[src/rtl/payment_pkg.sv]
// Shared definitions for the payment verification arbiter: FSM encoding,
// requester indices, default verifier timeout and a one-hot decode helper.
package payment_pkg;

  typedef enum logic [1:0] {
    IDLE  = 2'd0,
    ISSUE = 2'd1,
    WAIT  = 2'd2,
    RESP  = 2'd3
  } state_t;

  localparam int NUM_REQ         = 4;
  localparam int CHEQUE          = 0;
  localparam int DD              = 1;
  localparam int CARD            = 2;
  localparam int CURRENCY        = 3;
  localparam int DEFAULT_TIMEOUT = 16;

  // Index of the set bit in a one-hot vector (0 when no bit is set).
  function automatic logic [1:0] onehot_to_idx(input logic [3:0] oh);
    logic [1:0] idx;
    idx = 2'd0;
    for (int k = 0; k < NUM_REQ; k++) begin
      if (oh[k]) idx = 2'(k);
    end
    return idx;
  endfunction

endpackage

[src/rtl/rr_arbiter4.sv]
// Four-way round-robin selector. The search starts at the bit after the
// previous winner; the pointer only moves when the caller commits a grant.
module rr_arbiter4 (
  input  logic       clk,
  input  logic       reset,
  input  logic [3:0] req,
  input  logic       update,
  output logic [3:0] grant
);
  import payment_pkg::*;

  logic [1:0] r_ptr;
  logic [1:0] w_idx;
  logic       w_found;

  // Pick the first requester at or after the pointer, wrapping modulo 4.
  always_comb begin
    grant   = 4'b0000;
    w_found = 1'b0;
    w_idx   = 2'd0;
    for (int k = 0; k < NUM_REQ; k++) begin
      w_idx = r_ptr + 2'(k);
      if (!w_found && req[w_idx]) begin
        grant[w_idx] = 1'b1;
        w_found      = 1'b1;
      end
    end
  end

  // Advance the pointer past the committed winner.
  always_ff @(posedge clk) begin
    if (!reset) begin
      r_ptr <= 2'd0;
    end else if (update && (|grant)) begin
      r_ptr <= onehot_to_idx(grant) + 2'd1;
    end
  end

endmodule

[src/rtl/payment_verify_arbiter.sv]
// Arbitrates four payment instruments onto one shared verifier and keeps
// the outstanding bill balance. Accepted instruments reduce the balance,
// saturating at zero; a silent verifier times out and releases the slot.
module payment_verify_arbiter #(
  parameter int TIMEOUT = payment_pkg::DEFAULT_TIMEOUT
) (
  input  logic        clk,
  input  logic        reset,
  input  logic        bill_load,
  input  logic [7:0]  bill_value,
  input  logic [3:0]  req,
  input  logic [31:0] req_amount,
  output logic        v_req,
  output logic [1:0]  v_src,
  output logic [7:0]  v_amount,
  input  logic        v_ack,
  input  logic        v_ok,
  output logic [3:0]  grant,
  output logic [3:0]  done,
  output logic        accepted,
  output logic [7:0]  remaining_amount,
  output logic        payment_complete,
  output logic        line_disconnected
);
  import payment_pkg::*;

  localparam int CW = $clog2(TIMEOUT + 1);

  state_t        r_state;
  logic [1:0]    r_winner;
  logic [CW-1:0] r_cnt;
  logic          r_ok;
  logic          r_v_req;
  logic [1:0]    r_v_src;
  logic [7:0]    r_v_amount;
  logic [3:0]    r_grant;
  logic [3:0]    r_done;
  logic          r_accepted;
  logic [7:0]    r_rem;
  logic          r_loaded;
  logic          r_line_disc;

  logic [3:0]    w_rr_grant;
  logic          w_rr_update;
  logic [CW-1:0] w_cnt_inc;
  logic [7:0]    w_rem_sub;
  logic [7:0]    w_amt [NUM_REQ];

  // Split the packed amount bus into one byte per requester.
  generate
    for (genvar gi = 0; gi < NUM_REQ; gi++) begin : g_amt
      assign w_amt[gi] = req_amount[8*gi+7 -: 8];
    end
  endgenerate

  // A pending load takes priority, so arbitration waits a cycle behind it.
  assign w_rr_update = (r_state == IDLE) && !bill_load && (|req) && (r_rem != 8'd0);
  assign w_cnt_inc   = r_cnt + CW'(1);
  assign w_rem_sub   = (r_rem > r_v_amount) ? (r_rem - r_v_amount) : 8'd0;

  rr_arbiter4 u_rr (
    .clk    (clk),
    .reset  (reset),
    .req    (req),
    .update (w_rr_update),
    .grant  (w_rr_grant)
  );

  // Transaction FSM with registered outputs; done/accepted/line pulses self-clear.
  always_ff @(posedge clk) begin
    if (!reset) begin
      r_state     <= IDLE;
      r_winner    <= 2'd0;
      r_cnt       <= '0;
      r_ok        <= 1'b0;
      r_v_req     <= 1'b0;
      r_v_src     <= 2'd0;
      r_v_amount  <= 8'd0;
      r_grant     <= 4'b0000;
      r_done      <= 4'b0000;
      r_accepted  <= 1'b0;
      r_rem       <= 8'd0;
      r_loaded    <= 1'b0;
      r_line_disc <= 1'b0;
    end else begin
      r_done      <= 4'b0000;
      r_accepted  <= 1'b0;
      r_line_disc <= 1'b0;
      case (r_state)
        IDLE: begin
          if (bill_load) begin
            r_rem    <= bill_value;
            r_loaded <= 1'b1;
          end else if (w_rr_update) begin
            r_winner <= onehot_to_idx(w_rr_grant);
            r_state  <= ISSUE;
          end
        end
        ISSUE: begin
          r_grant    <= 4'b0001 << r_winner;
          r_v_src    <= r_winner;
          r_v_amount <= w_amt[r_winner];
          r_v_req    <= 1'b1;
          r_cnt      <= '0;
          r_state    <= WAIT;
        end
        WAIT: begin
          if (v_ack) begin
            r_ok    <= v_ok;
            r_v_req <= 1'b0;
            r_state <= RESP;
          end else if (w_cnt_inc == CW'(TIMEOUT)) begin
            r_cnt       <= '0;
            r_line_disc <= 1'b1;
            r_done      <= r_grant;
            r_grant     <= 4'b0000;
            r_v_req     <= 1'b0;
            r_state     <= IDLE;
          end else begin
            r_cnt <= w_cnt_inc;
          end
        end
        RESP: begin
          r_done     <= r_grant;
          r_accepted <= r_ok;
          if (r_ok) r_rem <= w_rem_sub;
          r_grant    <= 4'b0000;
          r_state    <= IDLE;
        end
        default: r_state <= IDLE;
      endcase
    end
  end

  assign v_req             = r_v_req;
  assign v_src             = r_v_src;
  assign v_amount          = r_v_amount;
  assign grant             = r_grant;
  assign done              = r_done;
  assign accepted          = r_accepted;
  assign remaining_amount  = r_rem;
  assign payment_complete  = r_loaded && (r_rem == 8'd0);
  assign line_disconnected = r_line_disc;

endmodule

[config.mk]
export PLATFORM = ihp-sg13g2
export DESIGN_NAME = payment_verify_arbiter
export DESIGN_NICKNAME = d
export VERILOG_FILES = /design/src/rtl/payment_pkg.sv /design/src/rtl/rr_arbiter4.sv /design/src/rtl/payment_verify_arbiter.sv
export SDC_FILE = /design/constraint.sdc
export NUM_CORES = 1
export LEC_CHECK = 0
export BUFFER_PORTS_ARGS = -buffer_cell sg13g2_buf_2
export CAP_MARGIN = 10
export CORE_MARGIN = 24
export CORE_UTILIZATION = 54
export DETAILED_ROUTE_END_ITERATION = 8
export MAX_ROUTING_LAYER = Metal4
export PLACE_DENSITY = 0.86
export SYNTH_ARGS = -nofsm -noshare
export SYNTH_HDL_FRONTEND = slang
export SYNTH_SLANG_ARGS = --single-unit
[constraint.sdc]
create_clock -name clk -period 1.7 [get_ports clk]
set_input_delay 0.34 -clock clk [delete_from_list [all_inputs] [get_ports clk]]
set_output_delay 0.34 -clock clk [all_outputs]
set_load 0.02 [all_outputs]
-- Yosys cells after proc, flatten, opt, wreduce, memory -nomap -nowiden
Cells that the tools add are included.
- bits in registers: 42
- input port bits: 49
- output and inout bits: 30
- word-level logic and storage cells: 136
- $add $sub $neg: 6
- magnitude comparators: 10
- equal/unequal tests: 11
- shift operators: 1
- mux-type cells: 53
- bitwise operators: 7
- reduce and logical (&&, ||, !) cells: 34
- operators by type and width (kind ; count):
    two-way mux 8 bit ; 5
    two-way mux 4 bit ; 8
    binary-select mux 8 bit (select 2 bit) ; 1
    two-way mux 2 bit ; 8
    one-hot mux 8 bit (2 select lines) ; 1
    two-way mux 1 bit ; 15
    logical AND 1 bit ; 12
    < comparator 2 x 3 -> 1 bit, second input constant ; 4
    bitwise OR 4 bit ; 3
    one-hot mux 4 bit (3 select lines) ; 1
    AND reduction 3 bit ; 4
    two-way mux 5 bit ; 2
    != test 2 bit, second input constant ; 5
    one-hot mux 5 bit (2 select lines) ; 1
    AND reduction 2 bit ; 5
    binary-select mux 1 bit (select 2 bit) ; 4
    demux 1 bit (select 2 bit) ; 4
    greater-or-equal comparator 2 x 1 -> 1 bit, second input constant ; 4
    greater-than comparator 8 bit ; 1
    zero test 8 bit ; 1
    one-hot mux 2 bit (4 select lines) ; 1
    one-hot mux 4 bit (2 select lines) ; 1
    nonzero test 8 bit ; 1
    OR reduction 4 bit ; 2
    other kinds (19) ; 28

-- Depth between registers and ports, before layout
Gate-level depths: netlist of run 1.
- depth after elaboration: 18
- mapped depth: 9
- mapped depth without buffers: 7

-- Modules after synthesis
Synthesis of run 1 repeated with hierarchy kept, for this count alone.
- cells, all modules: 331
- area, all modules: 4947.8 µm²
- modules (own cells, without submodules) (module ; instances ; cells an instance ; area each (µm²) ; seq. area each (µm²)):
    payment_verify_arbiter ; 1 ; 295 ; 4550.4 ; 1959.6
    rr_arbiter4 ; 1 ; 36 ; 397.4 ; 98.0

-- Least setup slack after synthesis of run 1
No wires, ideal clock.
- kind: flip-flop to flip-flop
- start point: reg r_rem[1] (netlist: remaining_amount[1])
- end point: reg r_rem[7] (netlist: remaining_amount[7])
- setup time: 0.116 ns
- arrival: 1.196 ns
- data required time: 1.584 ns
- path slack: 0.388 ns
- cell stages (with the launch flop): 9
- buffers on the path: 1
- period minus slack after synthesis: 1.312 ns
- cell sequence: dfrbpq_1 -> nand2b_1 -> a221oi_1 -> a21oi_2 -> a21o_1 -> o21ai_1 -> buf_4 -> and3_1 -> a21o_1
- longest elaborated chain between the ends: 4
- elaborated cells on any way between the ends: 5
- those cells by class: 1 x add/sub; 1 x order compare; 3 x mux
- ends and longest elaborated chain (what ; line ; text):
    start: declaration ; payment_verify_arbiter.sv:39 ; logic [7:0] r_rem;
    start signal: assignment ; payment_verify_arbiter.sv:92 ; r_rem <= bill_value;
    start signal: assignment ; payment_verify_arbiter.sv:126 ; if (r_ok) r_rem <= w_rem_sub;
    subtractor 8 bit / greater-than comparator 8 bit (equally long branches) ; payment_verify_arbiter.sv:59 ; assign w_rem_sub = (r_rem > r_v_amount) ? (r_rem - r_v_amount) : 8'd0;
    two-way mux 8 bit * ; payment_verify_arbiter.sv:59 ;
    two-way mux 8 bit * ; payment_verify_arbiter.sv:126 ;
    one-hot mux 8 bit (2 select lines) * ; payment_verify_arbiter.sv:89 ; case (r_state)
Mark *: on every way between the ends. The rest lies on a longest branch, timed or not. The select of a mux whose other input is x is not followed.
A chain may end at the register's enable or synchronous reset.

-- Worst setup path in the final report of run 1
Same ends and word-level chain as after synthesis.

==> results.sh, run 1 <==
export IMPL_synth_top_area_cell="dfrbpq_1"
export IMPL_grt_pass1_wl_microns=17800
export IMPL_ys_seq_area_share_pct=42.0
export IMPL_leakagePower_nw=187
export IMPL_start_kind="flip-flop"
export IMPL_clk_pin_slew_ps=50
export IMPL_finalSetupViolCount=0
export IMPL_cpPeakStageDelay_ps=250
export IMPL_seqCellArea_sq_mm=0.00206
export IMPL_cts_htree_levels=3
export IMPL_viasPerCell=5.96
export IMPL_clk_latency_ps=230
export IMPL_slew_headroom_pct=86.6
export IMPL_status="complete, no violations"
export IMPL_multi_input_comb_area_sq_mm=0.00257
export IMPL_clockBufferDepth=2
export IMPL_diodes=0
export IMPL_die_x_microns=143
export IMPL_p_per_area_mw_per_mm2=421
export IMPL_fmax_mhz=689
export IMPL_dp_hpwl_microns=9540
export IMPL_cts_root_buf="buf_4"
export IMPL_synth_area_sq_mm=0.00490
export IMPL_finalCriticalPeriod_ps=1450
export IMPL_std_cell_rows=24
export IMPL_slowest_stage="dfrbpq_1"
export IMPL_drv_cap=0
export IMPL_skew_ps=7.66
export IMPL_total_power_w=0.00257
export IMPL_crit_fanout=6
export IMPL_drt_pass1_iterations=4
export IMPL_layout_nets=512
export IMPL_syn_area_per_cell_sq_um=15.1
export IMPL_synth_warnings=1
export IMPL_postRouteAntennaNets=0
export IMPL_synth_top_area_share_pct=42.0
export IMPL_numPlacedInstances=451
export IMPL_cts_sinks=42
export IMPL_grt_overflow=0
export IMPL_cp_common_cell="a21o_1"
export IMPL_cts_tree="done"
export IMPL_route_detailed_drc=0
export IMPL_synthCells=324
export IMPL_numPortBuffers=78
export IMPL_layoutNonFillerInstCount=467
export IMPL_metal3WireLength_microns=5510
export IMPL_gp_congestion=0.740
export IMPL_synthFlopType="dfrbpq_1"
export IMPL_drv_fanout=0
export IMPL_cp_cell_sequence="nand2b_1, a221oi_1, a21oi_2, a21o_1, o21ai_1, buf_2, and3_1, a21o_1"
export IMPL_maxSlewViolCount=0
export IMPL_area_delta_synth_final_pct=24.6
export IMPL_min_period_over_period_pct=85.4
export IMPL_grt_max_degree=9
export IMPL_fp_dieH_microns=143
export IMPL_finalSetupTns_ps=0
export IMPL_grt_setup_unrepaired="no"
export IMPL_metal4WireLength_microns=566
export IMPL_grt_total_usage_pct=11.1
export IMPL_hold_class="flip-flop to flip-flop"
export IMPL_worstMarginPinSlew_ps=335
export IMPL_cp_required_ps=1820
export IMPL_taps=0
export IMPL_antenna_found_initial=0
export IMPL_wl_metal2_microns=5720
export IMPL_ir_drop_uv=3550
export IMPL_num_vias=2781
export IMPL_numCtsBuffers=9
export IMPL_finalHoldViolCount=0
export IMPL_worst_path_dominant_cell_family="compound AO/OA/AOI/OAI gates"
export IMPL_cp_arrival_ps=1570
export IMPL_drive_above_1_share_pct=19.3
export IMPL_cp_num_buf_inv=1
export IMPL_synth_cell_types=31
export IMPL_grt_pass1_vias=2766
export IMPL_ioPinCount=79
export IMPL_die_area_sq_mm=0.0205
export IMPL_wl_per_cell_microns=25.3
export IMPL_drt_iter0_drc=206
export IMPL_yosys_top_cells_area="dfrbpq_1 (42%), a21oi_1 (8.0%), mux4_1 (6.2%)"
export IMPL_core_sq_mm=0.00862
export IMPL_fillers=427
export IMPL_synth_seq_cells=42
export IMPL_criticalPathCategory="flip-flop to flip-flop"
export IMPL_endpoint_kind="flip-flop"
export IMPL_start_util_pct=56.8
export IMPL_postRouteWirelength_microns=11800
where the power goes:
group	internal (W)	switching, W
Clock	0.000205	0.000232
Sequential	0.00144	0.0000704
Combinational	0.000271	0.000349
Total	0.00192	0.000651
cells by family after synthesis:
family / synth area share, %
flip-flops: 42.0
AO/OA/AOI/OAI: 18.5
other: 0.148
multiplexers: 6.59
XOR/XNOR: 3.56
AND/OR/NAND/NOR: 23.8
buffers and inverters: 5.44
per-layer routing:
layer,vias to the layer above,global-route usage (%),share of wire (%)
Metal4,0,0.390,4.8
Metal2,1251,19.9,48
Metal5,-,-,0
Metal1,1425,-,-
Metal3,105,12.5,47
Yosys cell counts, types with 6 or more instances:
cell / instances
nor2_1: 19
xnor2_1: 7
nand4_1: 8
nand3_1: 10
nand2_1: 26
nor2b_1: 10
a21oi_1: 43
inv_1: 18
buf_1: 16
dfrbpq_1: 42
and2_1: 7
nand2b_1: 16
nor3_1: 16
o21ai_1: 33
mux4_1: 8
a22oi_1: 6
repair_timing:
action / 4_1_cts / 5_1_grt
setup buffers: 0 / 1
endpoints found under the setup margin: 0 / 1
resized for setup: 0 / 0
hold buffers: 0 / 0
cell type report:
type / instances / area share (%)
timing repair buffer: 106 / 15.0
clock inverter: 6 / 0.535
multi-input combinational: 244 / 42.1
inverter: 18 / 1.61
tie: 42 / 4.99
sequential: 42 / 33.7
clock buffer: 9 / 2.14
flip-flops by register name (all words and copies together) (netlist names):
signal / flops
remaining_amount: 8
u_rr.r_ptr: 2
r_cnt: 5
done: 4
accepted: 1
r_ok: 1
v_req: 1
r_loaded: 1
v_src: 2
r_winner: 2
grant: 4
line_disconnected: 1
v_amount: 8
r_state: 2
stage by stage:
step | hold WS [ps] | util, % | instance area, sq um | worst slack (ps)
finish | 293 | 70.8 | 6100 | 248
global route | 284 | 70.8 | 6100 | 133
CTS | 292 | 70.7 | 6090 | 121
detailed placement | 278 | 68.8 | 5930 | 129
global placement | 265 | 68.8 | 5930 | 249
floorplan | 257 | - | 5200 | 388
cells in the final DEF (no fill, tap or decap), drive strengths merged, types with 5 or more instances in the layout:
master / instances
a21oi: 45
nand3: 10
nor3: 16
buf: 115
o21ai: 33
nand2: 26
nor2b: 10
xnor2: 7
nor4: 5
and2: 7
nor2: 19
a22oi: 6
dfrbpq: 42
and3: 5
nand2b: 16
inv: 24
tiehi: 42
mux4: 8
a21o: 5
nand4: 8
xor2: 5
final timing paths:
kind | from | to | slack (ps) | cells after the start
worst max-delay path | remaining_amount[1] | remaining_amount[7] | 250 | 8
worst min-delay path | grant[1] | done[1] | 290 | 1
worst max register to register | remaining_amount[1] | remaining_amount[7] | 250 | 8
worst min register to register | grant[1] | done[1] | 290 | 1
(Power assumes the default switching activity.)
==> run 2, diff against run 1 <==
--- a/config.mk
+++ b/config.mk
@@ -8,4 +8,5 @@
 export BUFFER_PORTS_ARGS = -buffer_cell sg13g2_buf_2
 export CAP_MARGIN = 10
+export CORE_ASPECT_RATIO = 1.5
 export CORE_MARGIN = 24
 export CORE_UTILIZATION = 54
==> constraint.sdc (replaced) <==
create_clock -name clk -period 1.7 [get_ports clk]
set_input_delay 0.085 -clock clk [delete_from_list [all_inputs] [get_ports clk]]
set_output_delay 0.085 -clock clk [all_outputs]
set_load 0.02 [all_outputs]
==> run 2 against run 1 <==
  * Register-to-register slack worse by 140 ps
  * Total power down 0.29%
  * Global-route usage up 0.28 points
  * Maximum frequency down 8.8%
  * Worst hold slack worse by 250 ps
  * First-iteration DRC count up 41%
  * Combinational power down 2%
  * Critical path depth up 1
  * Die area up 0.92%
  * Sequential cell count unchanged
  * Via count down 0.65%
  * Non-clock buffer count down 5
  * Critical path type unchanged
  * Critical endpoint is now remaining_amount[0]
  * Largest cell class unchanged
  * Highest routed layer unchanged
==> results.sh, run 2 (synthesis results as in run 1) <==
export IMPL_drt_iter0_drc=290
export IMPL_num_vias=2763
export IMPL_grt_setup_unrepaired="no"
export IMPL_endpoint_kind="flip-flop"
export IMPL_hold_slack_ps=41.6
export IMPL_clockBufferDepth=2
export IMPL_grt_use_metal3_pct=8.99
export IMPL_antenna_found_initial=0
export IMPL_worstMarginPinSlew_ps=335
export IMPL_start_kind="flip-flop"
export IMPL_finalHoldViolCount=0
export IMPL_cts_htree_levels=3
export IMPL_fp_dieH_microns=165
export IMPL_cts_tree="done"
export IMPL_cp_required_ps=1800
export IMPL_dp_hpwl_microns=9870
export IMPL_crit_fanout=6
export IMPL_numPortBuffers=78
export IMPL_clk_pin_slew_ps=50
export IMPL_finalSetupViolCount=0
export IMPL_cts_resized=0
export IMPL_grt_total_usage_pct=11.4
export IMPL_use_metal2_pct=25.7
export IMPL_layout_common_cells="buf_2 (78), a21oi_1 (43), dfrbpq_1 (42), tiehi (42), o21ai_1 (33)"
export IMPL_die_x_microns=126
export IMPL_r2r_start="remaining_amount[2]"
export IMPL_grt_max_degree=9
export IMPL_metal3WireLength_microns=3900
export IMPL_cp_arrival_ps=1690
export IMPL_min_period_over_period_pct=93.7
export IMPL_p_per_area_mw_per_mm2=422
export IMPL_layout_commonest_cell="buf_2"
export IMPL_viasPerCell=5.98
export IMPL_fillers=446
export IMPL_grt_overflow=0
export IMPL_p_clk_share_pct=17.0
export IMPL_clk_latency_ps=220
export IMPL_r2r_cells=9
export IMPL_endpoint="remaining_amount[0]"
export IMPL_gp_congestion=0.632
export IMPL_start_util_pct=55.6
export IMPL_diodes=0
export IMPL_wl_per_cell_microns=25.6
export IMPL_slowest_stage="o21ai_1"
export IMPL_metal4WireLength_microns=647
export IMPL_multi_input_comb_area_sq_mm=0.00257
export IMPL_cpPeakStageDelay_ps=270
export IMPL_skew_ps=5.99
export IMPL_cts_sinks=42
export IMPL_grt_pass1_vias=2681
export IMPL_stdcell_area_sq_mm=0.00607
export IMPL_crit_cells=9
export IMPL_grt_pass1_wl_microns=18300
export IMPL_postRouteAntennaNets=0
export IMPL_drv_cap=0
export IMPL_criticalPathCategory="flip-flop to flip-flop"
export IMPL_postRouteWirelength_microns=11800
export IMPL_drive_above_1_share_pct=19.3
export IMPL_layout_nets=507
export IMPL_core_sq_mm=0.00882
export IMPL_timing_critical_path_from="remaining_amount[2]"
export IMPL_ioPinCount=79
export IMPL_numCtsBuffers=9
export IMPL_leakagePower_nw=201
export IMPL_internal_power_w=0.00191
export IMPL_grt_busiest_layer="Metal2"
export IMPL_die_area_sq_mm=0.0207
export IMPL_finalSetupTns_ps=0
export IMPL_switching_share_pct=25.3
export IMPL_area_delta_synth_final_pct=23.8
export IMPL_rrSetupSlack_ps=110
export IMPL_std_cell_rows=30
export IMPL_cts_root_buf="buf_4"
export IMPL_finalCriticalPeriod_ps=1590
export IMPL_route_detailed_drc=0
export IMPL_wl_metal2_microns=7270
export IMPL_place_area_sq_mm=0.00590
export IMPL_reg2reg_to="remaining_amount[0]"
export IMPL_fmax_mhz=628
export IMPL_cp_num_buf_inv=2
export IMPL_slew_headroom_pct=86.6
export IMPL_drt_pass1_iterations=4
export IMPL_p_seq_share_pct=59.2
export IMPL_hold_class="primary input to flip-flop"
export IMPL_status="complete, no violations"
export IMPL_cp_cell_sequence="buf_1, nand2b_1, o21ai_1, a21oi_2, a21o_1, o21ai_1, buf_1, nand3b_1, a21oi_1"
export IMPL_seqCellArea_sq_mm=0.00206
export IMPL_p_comb_share_pct=23.8
export IMPL_taps=0
export IMPL_p_sw_w=0.000647
export IMPL_use_metal4_pct=0.161
export IMPL_ir_drop_uv=4390
export IMPL_drv_fanout=0
export IMPL_maxSlewViolCount=0
export IMPL_worst_path_dominant_cell_family="compound AO/OA/AOI/OAI gates"
run 2: stage by stage:
stage / util, % / setup slack (ps) / instances / total power (W)
6_report: 68.8 / 107 / 462 / 0.00256
5_1_grt: 68.8 / 4.25 / 462 / 0.00269
4_1_cts: 68.8 / 136 / 462 / 0.00257
3_5_place_dp: 66.9 / 179 / 447 / 0.00213
3_3_place_gp: 66.9 / 259 / 447 / 0.00212
2_1_floorplan: - / 388 / 365 / 0.00194
run 2: worst min path at each step:
stage | from | cells past startpoint | slack (ps) | endpoint
after floorplan | v_ok | 2 | 190 | r_ok
after global placement | r_cnt[4] | 2 | 270 | r_cnt[4]
after detailed placement | v_ok | 3 | 270 | r_ok
after CTS | v_ok | 3 | 20 | r_ok
after global routing | v_ok | 3 | 10 | r_ok
final | v_ok | 3 | 40 | r_ok
run 2: timing repair:
action,4_1_cts,5_1_grt
setup buffers,0,0
setup endpoints to repair,0,1
hold buffers,0,0
run 2: per-layer routing:
layer / vias up / share of wire (%)
Metal1: 1423 / -
Metal2: 1226 / 62
Metal3: 114 / 33
Metal4: 0 / 5.5
Metal5: - / 0
run 2: layout make-up:
class	instances	area share, %
clock buffers	9	2.15
multi-input cells	244	42.3
clock inverters	6	0.538
repair buffers	101	14.4
flip-flops and latches	42	33.9
inverters	18	1.62
tie cells	42	5.03
run 2: power by group through the flow:
stage / Combinational, W / Clock (W) / Sequential (W)
after floorplan: 0.000402 / 0 / 0.00154
after global placement: 0.000588 / 0 / 0.00153
after detailed placement: 0.000600 / 0 / 0.00153
after CTS: 0.000603 / 0.000452 / 0.00151
after global routing: 0.000673 / 0.000489 / 0.00152
final: 0.000609 / 0.000435 / 0.00152
run 2: worst register-to-register path, delay by kind of cell, from the launching register on:
kind                   cells  stage delay, ps
AO/OA/AOI/OAI              5             690
flip-flops                 1             240
buffers and inverters      2             330
AND/OR/NAND/NOR            2             210
==> run 3, diff against run 2 <==
- HOLD_SLACK_MARGIN: unset -> 0.05
==> run 3 against run 2 <==
  * Final cell count rose by 0.22%
  * Total power increased by 0.12%
  * Clock-buffer cell count did not move
  * Worst hold slack improved by 34 ps
  * Die area stayed put
  * Sequential cell count stayed put
  * Design area rose by 0.27%
  * Critical path depth unchanged
  * Sequential share of layout area is 0.091 points lower
==> results.sh, run 3 (synthesis results as in run 1) <==
export IMPL_status="complete, no violations"
export IMPL_hold_slack_ps=75.4
export IMPL_final_util_pct=69.0
export IMPL_fillers=445
export IMPL_grt_total_usage_pct=11.4
export IMPL_grt_pass1_wl_microns=18400
export IMPL_gp_congestion=0.632
export IMPL_cts_sinks=42
export IMPL_finalSetupTns_ps=0
export IMPL_cp_required_ps=1800
export IMPL_diodes=0
export IMPL_route_detailed_drc=0
export IMPL_start_util_pct=55.6
export IMPL_start_kind="flip-flop"
export IMPL_endpoint_kind="flip-flop"
export IMPL_drt_iter0_drc=292
export IMPL_num_vias=2760
export IMPL_grt_busiest_layer="Metal2"
export IMPL_postRouteWirelength_microns=11800
export IMPL_die_x_microns=126
export IMPL_finalSetupViolCount=0
export IMPL_drive_above_1_share_pct=19.2
export IMPL_numCtsBuffers=9
export IMPL_cpPeakStageDelay_ps=260
export IMPL_layout_commonest_cell="buf_2"
export IMPL_area_delta_synth_final_pct=24.1
export IMPL_layout_common_cells="buf_2 (78), a21oi_1 (43), dfrbpq_1 (42), tiehi (42), o21ai_1 (33)"
export IMPL_reg2reg_to="remaining_amount[2]"
export IMPL_worstMarginPinSlew_ps=335
export IMPL_layoutNonFillerInstCount=463
export IMPL_grt_setup_unrepaired="no"
export IMPL_numPortBuffers=78
export IMPL_die_area_sq_mm=0.0207
export IMPL_viasPerCell=5.96
export IMPL_grt_pass1_vias=2684
export IMPL_clk_pin_slew_ps=50
export IMPL_clk_latency_ps=230
export IMPL_r2r_start="remaining_amount[2]"
export IMPL_cts_tree="done"
export IMPL_switching_share_pct=25.3
export IMPL_p_clk_share_pct=17.1
export IMPL_drv_cap=0
export IMPL_layout_nets=508
export IMPL_slew_headroom_pct=86.6
export IMPL_cts_htree_levels=3
export IMPL_finalCriticalPeriod_ps=1580
export IMPL_dp_hpwl_microns=9870
export IMPL_p_per_area_mw_per_mm2=421
export IMPL_min_period_over_period_pct=92.9
export IMPL_holdCritStartpoint="bill_load"
export IMPL_postRouteAntennaNets=0
export IMPL_maxSlewViolCount=0
export IMPL_cp_arrival_ps=1680
export IMPL_numPlacedInstances=447
export IMPL_min_to="r_loaded"
export IMPL_metal3WireLength_microns=3880
export IMPL_taps=0
export IMPL_use_metal2_pct=25.8
export IMPL_r2r_cells=9
export IMPL_p_sw_w=0.000650
export IMPL_core_sq_mm=0.00882
export IMPL_clockBufferDepth=2
export IMPL_drv_fanout=0
export IMPL_metal4WireLength_microns=690
export IMPL_internal_power_w=0.00191
export IMPL_criticalPathCategory="flip-flop to flip-flop"
export IMPL_seqCellArea_sq_mm=0.00206
export IMPL_fmax_mhz=633
export IMPL_use_metal4_pct=0.161
export IMPL_total_power_w=0.00256
export IMPL_min_path_cells=3
export IMPL_drt_pass1_iterations=4
export IMPL_p_comb_share_pct=23.8
export IMPL_grt_overflow=0
export IMPL_rrSetupSlack_ps=120
export IMPL_grt_max_degree=9
export IMPL_finalHoldViolCount=0
export IMPL_fp_dieH_microns=165
export IMPL_cts_root_buf="buf_4"
export IMPL_cp_cell_sequence="buf_1, nand2b_1, o21ai_1, a21oi_2, a21o_1, o21ai_1, buf_1, a22oi_1, a21oi_1"
export IMPL_slowest_stage="o21ai_1"
export IMPL_leakagePower_nw=200
export IMPL_std_cell_rows=30
export IMPL_wl_per_cell_microns=25.5
export IMPL_p_seq_share_pct=59.1
export IMPL_multi_input_comb_area_sq_mm=0.00257
export IMPL_skew_ps=5.80
export IMPL_cts_resized=0
export IMPL_wl_metal2_microns=7240
export IMPL_grt_use_metal3_pct=8.99
export IMPL_ir_drop_uv=4380
export IMPL_ioPinCount=79
export IMPL_antenna_found_initial=0
export IMPL_crit_fanout=6
export IMPL_hold_class="primary input to flip-flop"
run 3: per-layer routing:
metal | part of all wire [%] | vias to the layer above
Metal1 | - | 1425
Metal2 | 61 | 1220
Metal3 | 33 | 115
Metal4 | 5.8 | 0
Metal5 | 0 | -
run 3: layout make-up:
| type | count | area share (%) |
|---|---|---|
| clock inverters | 6 | 0.537 |
| multi-input cells | 244 | 42.2 |
| clock buffers | 9 | 2.15 |
| flip-flops and latches | 42 | 33.8 |
| repair buffers | 102 | 14.6 |
| tie cells | 42 | 5.01 |
| inverters | 18 | 1.61 |
run 3: worst max path at each step:
stage                        startpoint                   to  cells past startpoint
floorplan           remaining_amount[1]  remaining_amount[7]                      8
global placement    remaining_amount[2]  remaining_amount[0]                      9
detailed placement  remaining_amount[2]  remaining_amount[0]                      9
CTS                 remaining_amount[2]  remaining_amount[0]                      9
global route        remaining_amount[2]  remaining_amount[0]                      9
finish              remaining_amount[2]  remaining_amount[2]                      9
run 3: per-stage QoR:
step / area (sq um) / setup WS, ps
after floorplan: 5200 / 388
after global placement: 5900 / 259
after detailed placement: 5900 / 179
after CTS: 6080 / 136
after global routing: 6080 / 4.25
final: 6080 / 121
run 3: power by group through the flow:
stage,Combinational (W),Clock (W),Sequential [W]
6_report,0.000610,0.000438,0.00152
5_1_grt,0.000675,0.000489,0.00152
4_1_cts,0.000605,0.000452,0.00151
3_5_place_dp,0.000600,0,0.00153
3_3_place_gp,0.000588,0,0.00153
2_1_floorplan,0.000402,0,0.00154
run 3: what timing repair did:
action,in CTS,in global routing
setup endpoints to repair,0,1
hold buffers,1,0
setup buffers,0,0
endpoints found under the hold margin,1,0
run 3: critical path, delay by kind of cell (launching register included):
| kind | cells | cell delay, ps |
|---|---|---|
| AO/OA/AOI/OAI | 6 | 770 |
| buffers and inverters | 2 | 330 |
| flip-flops | 1 | 240 |
| AND/OR/NAND/NOR | 1 | 110 |
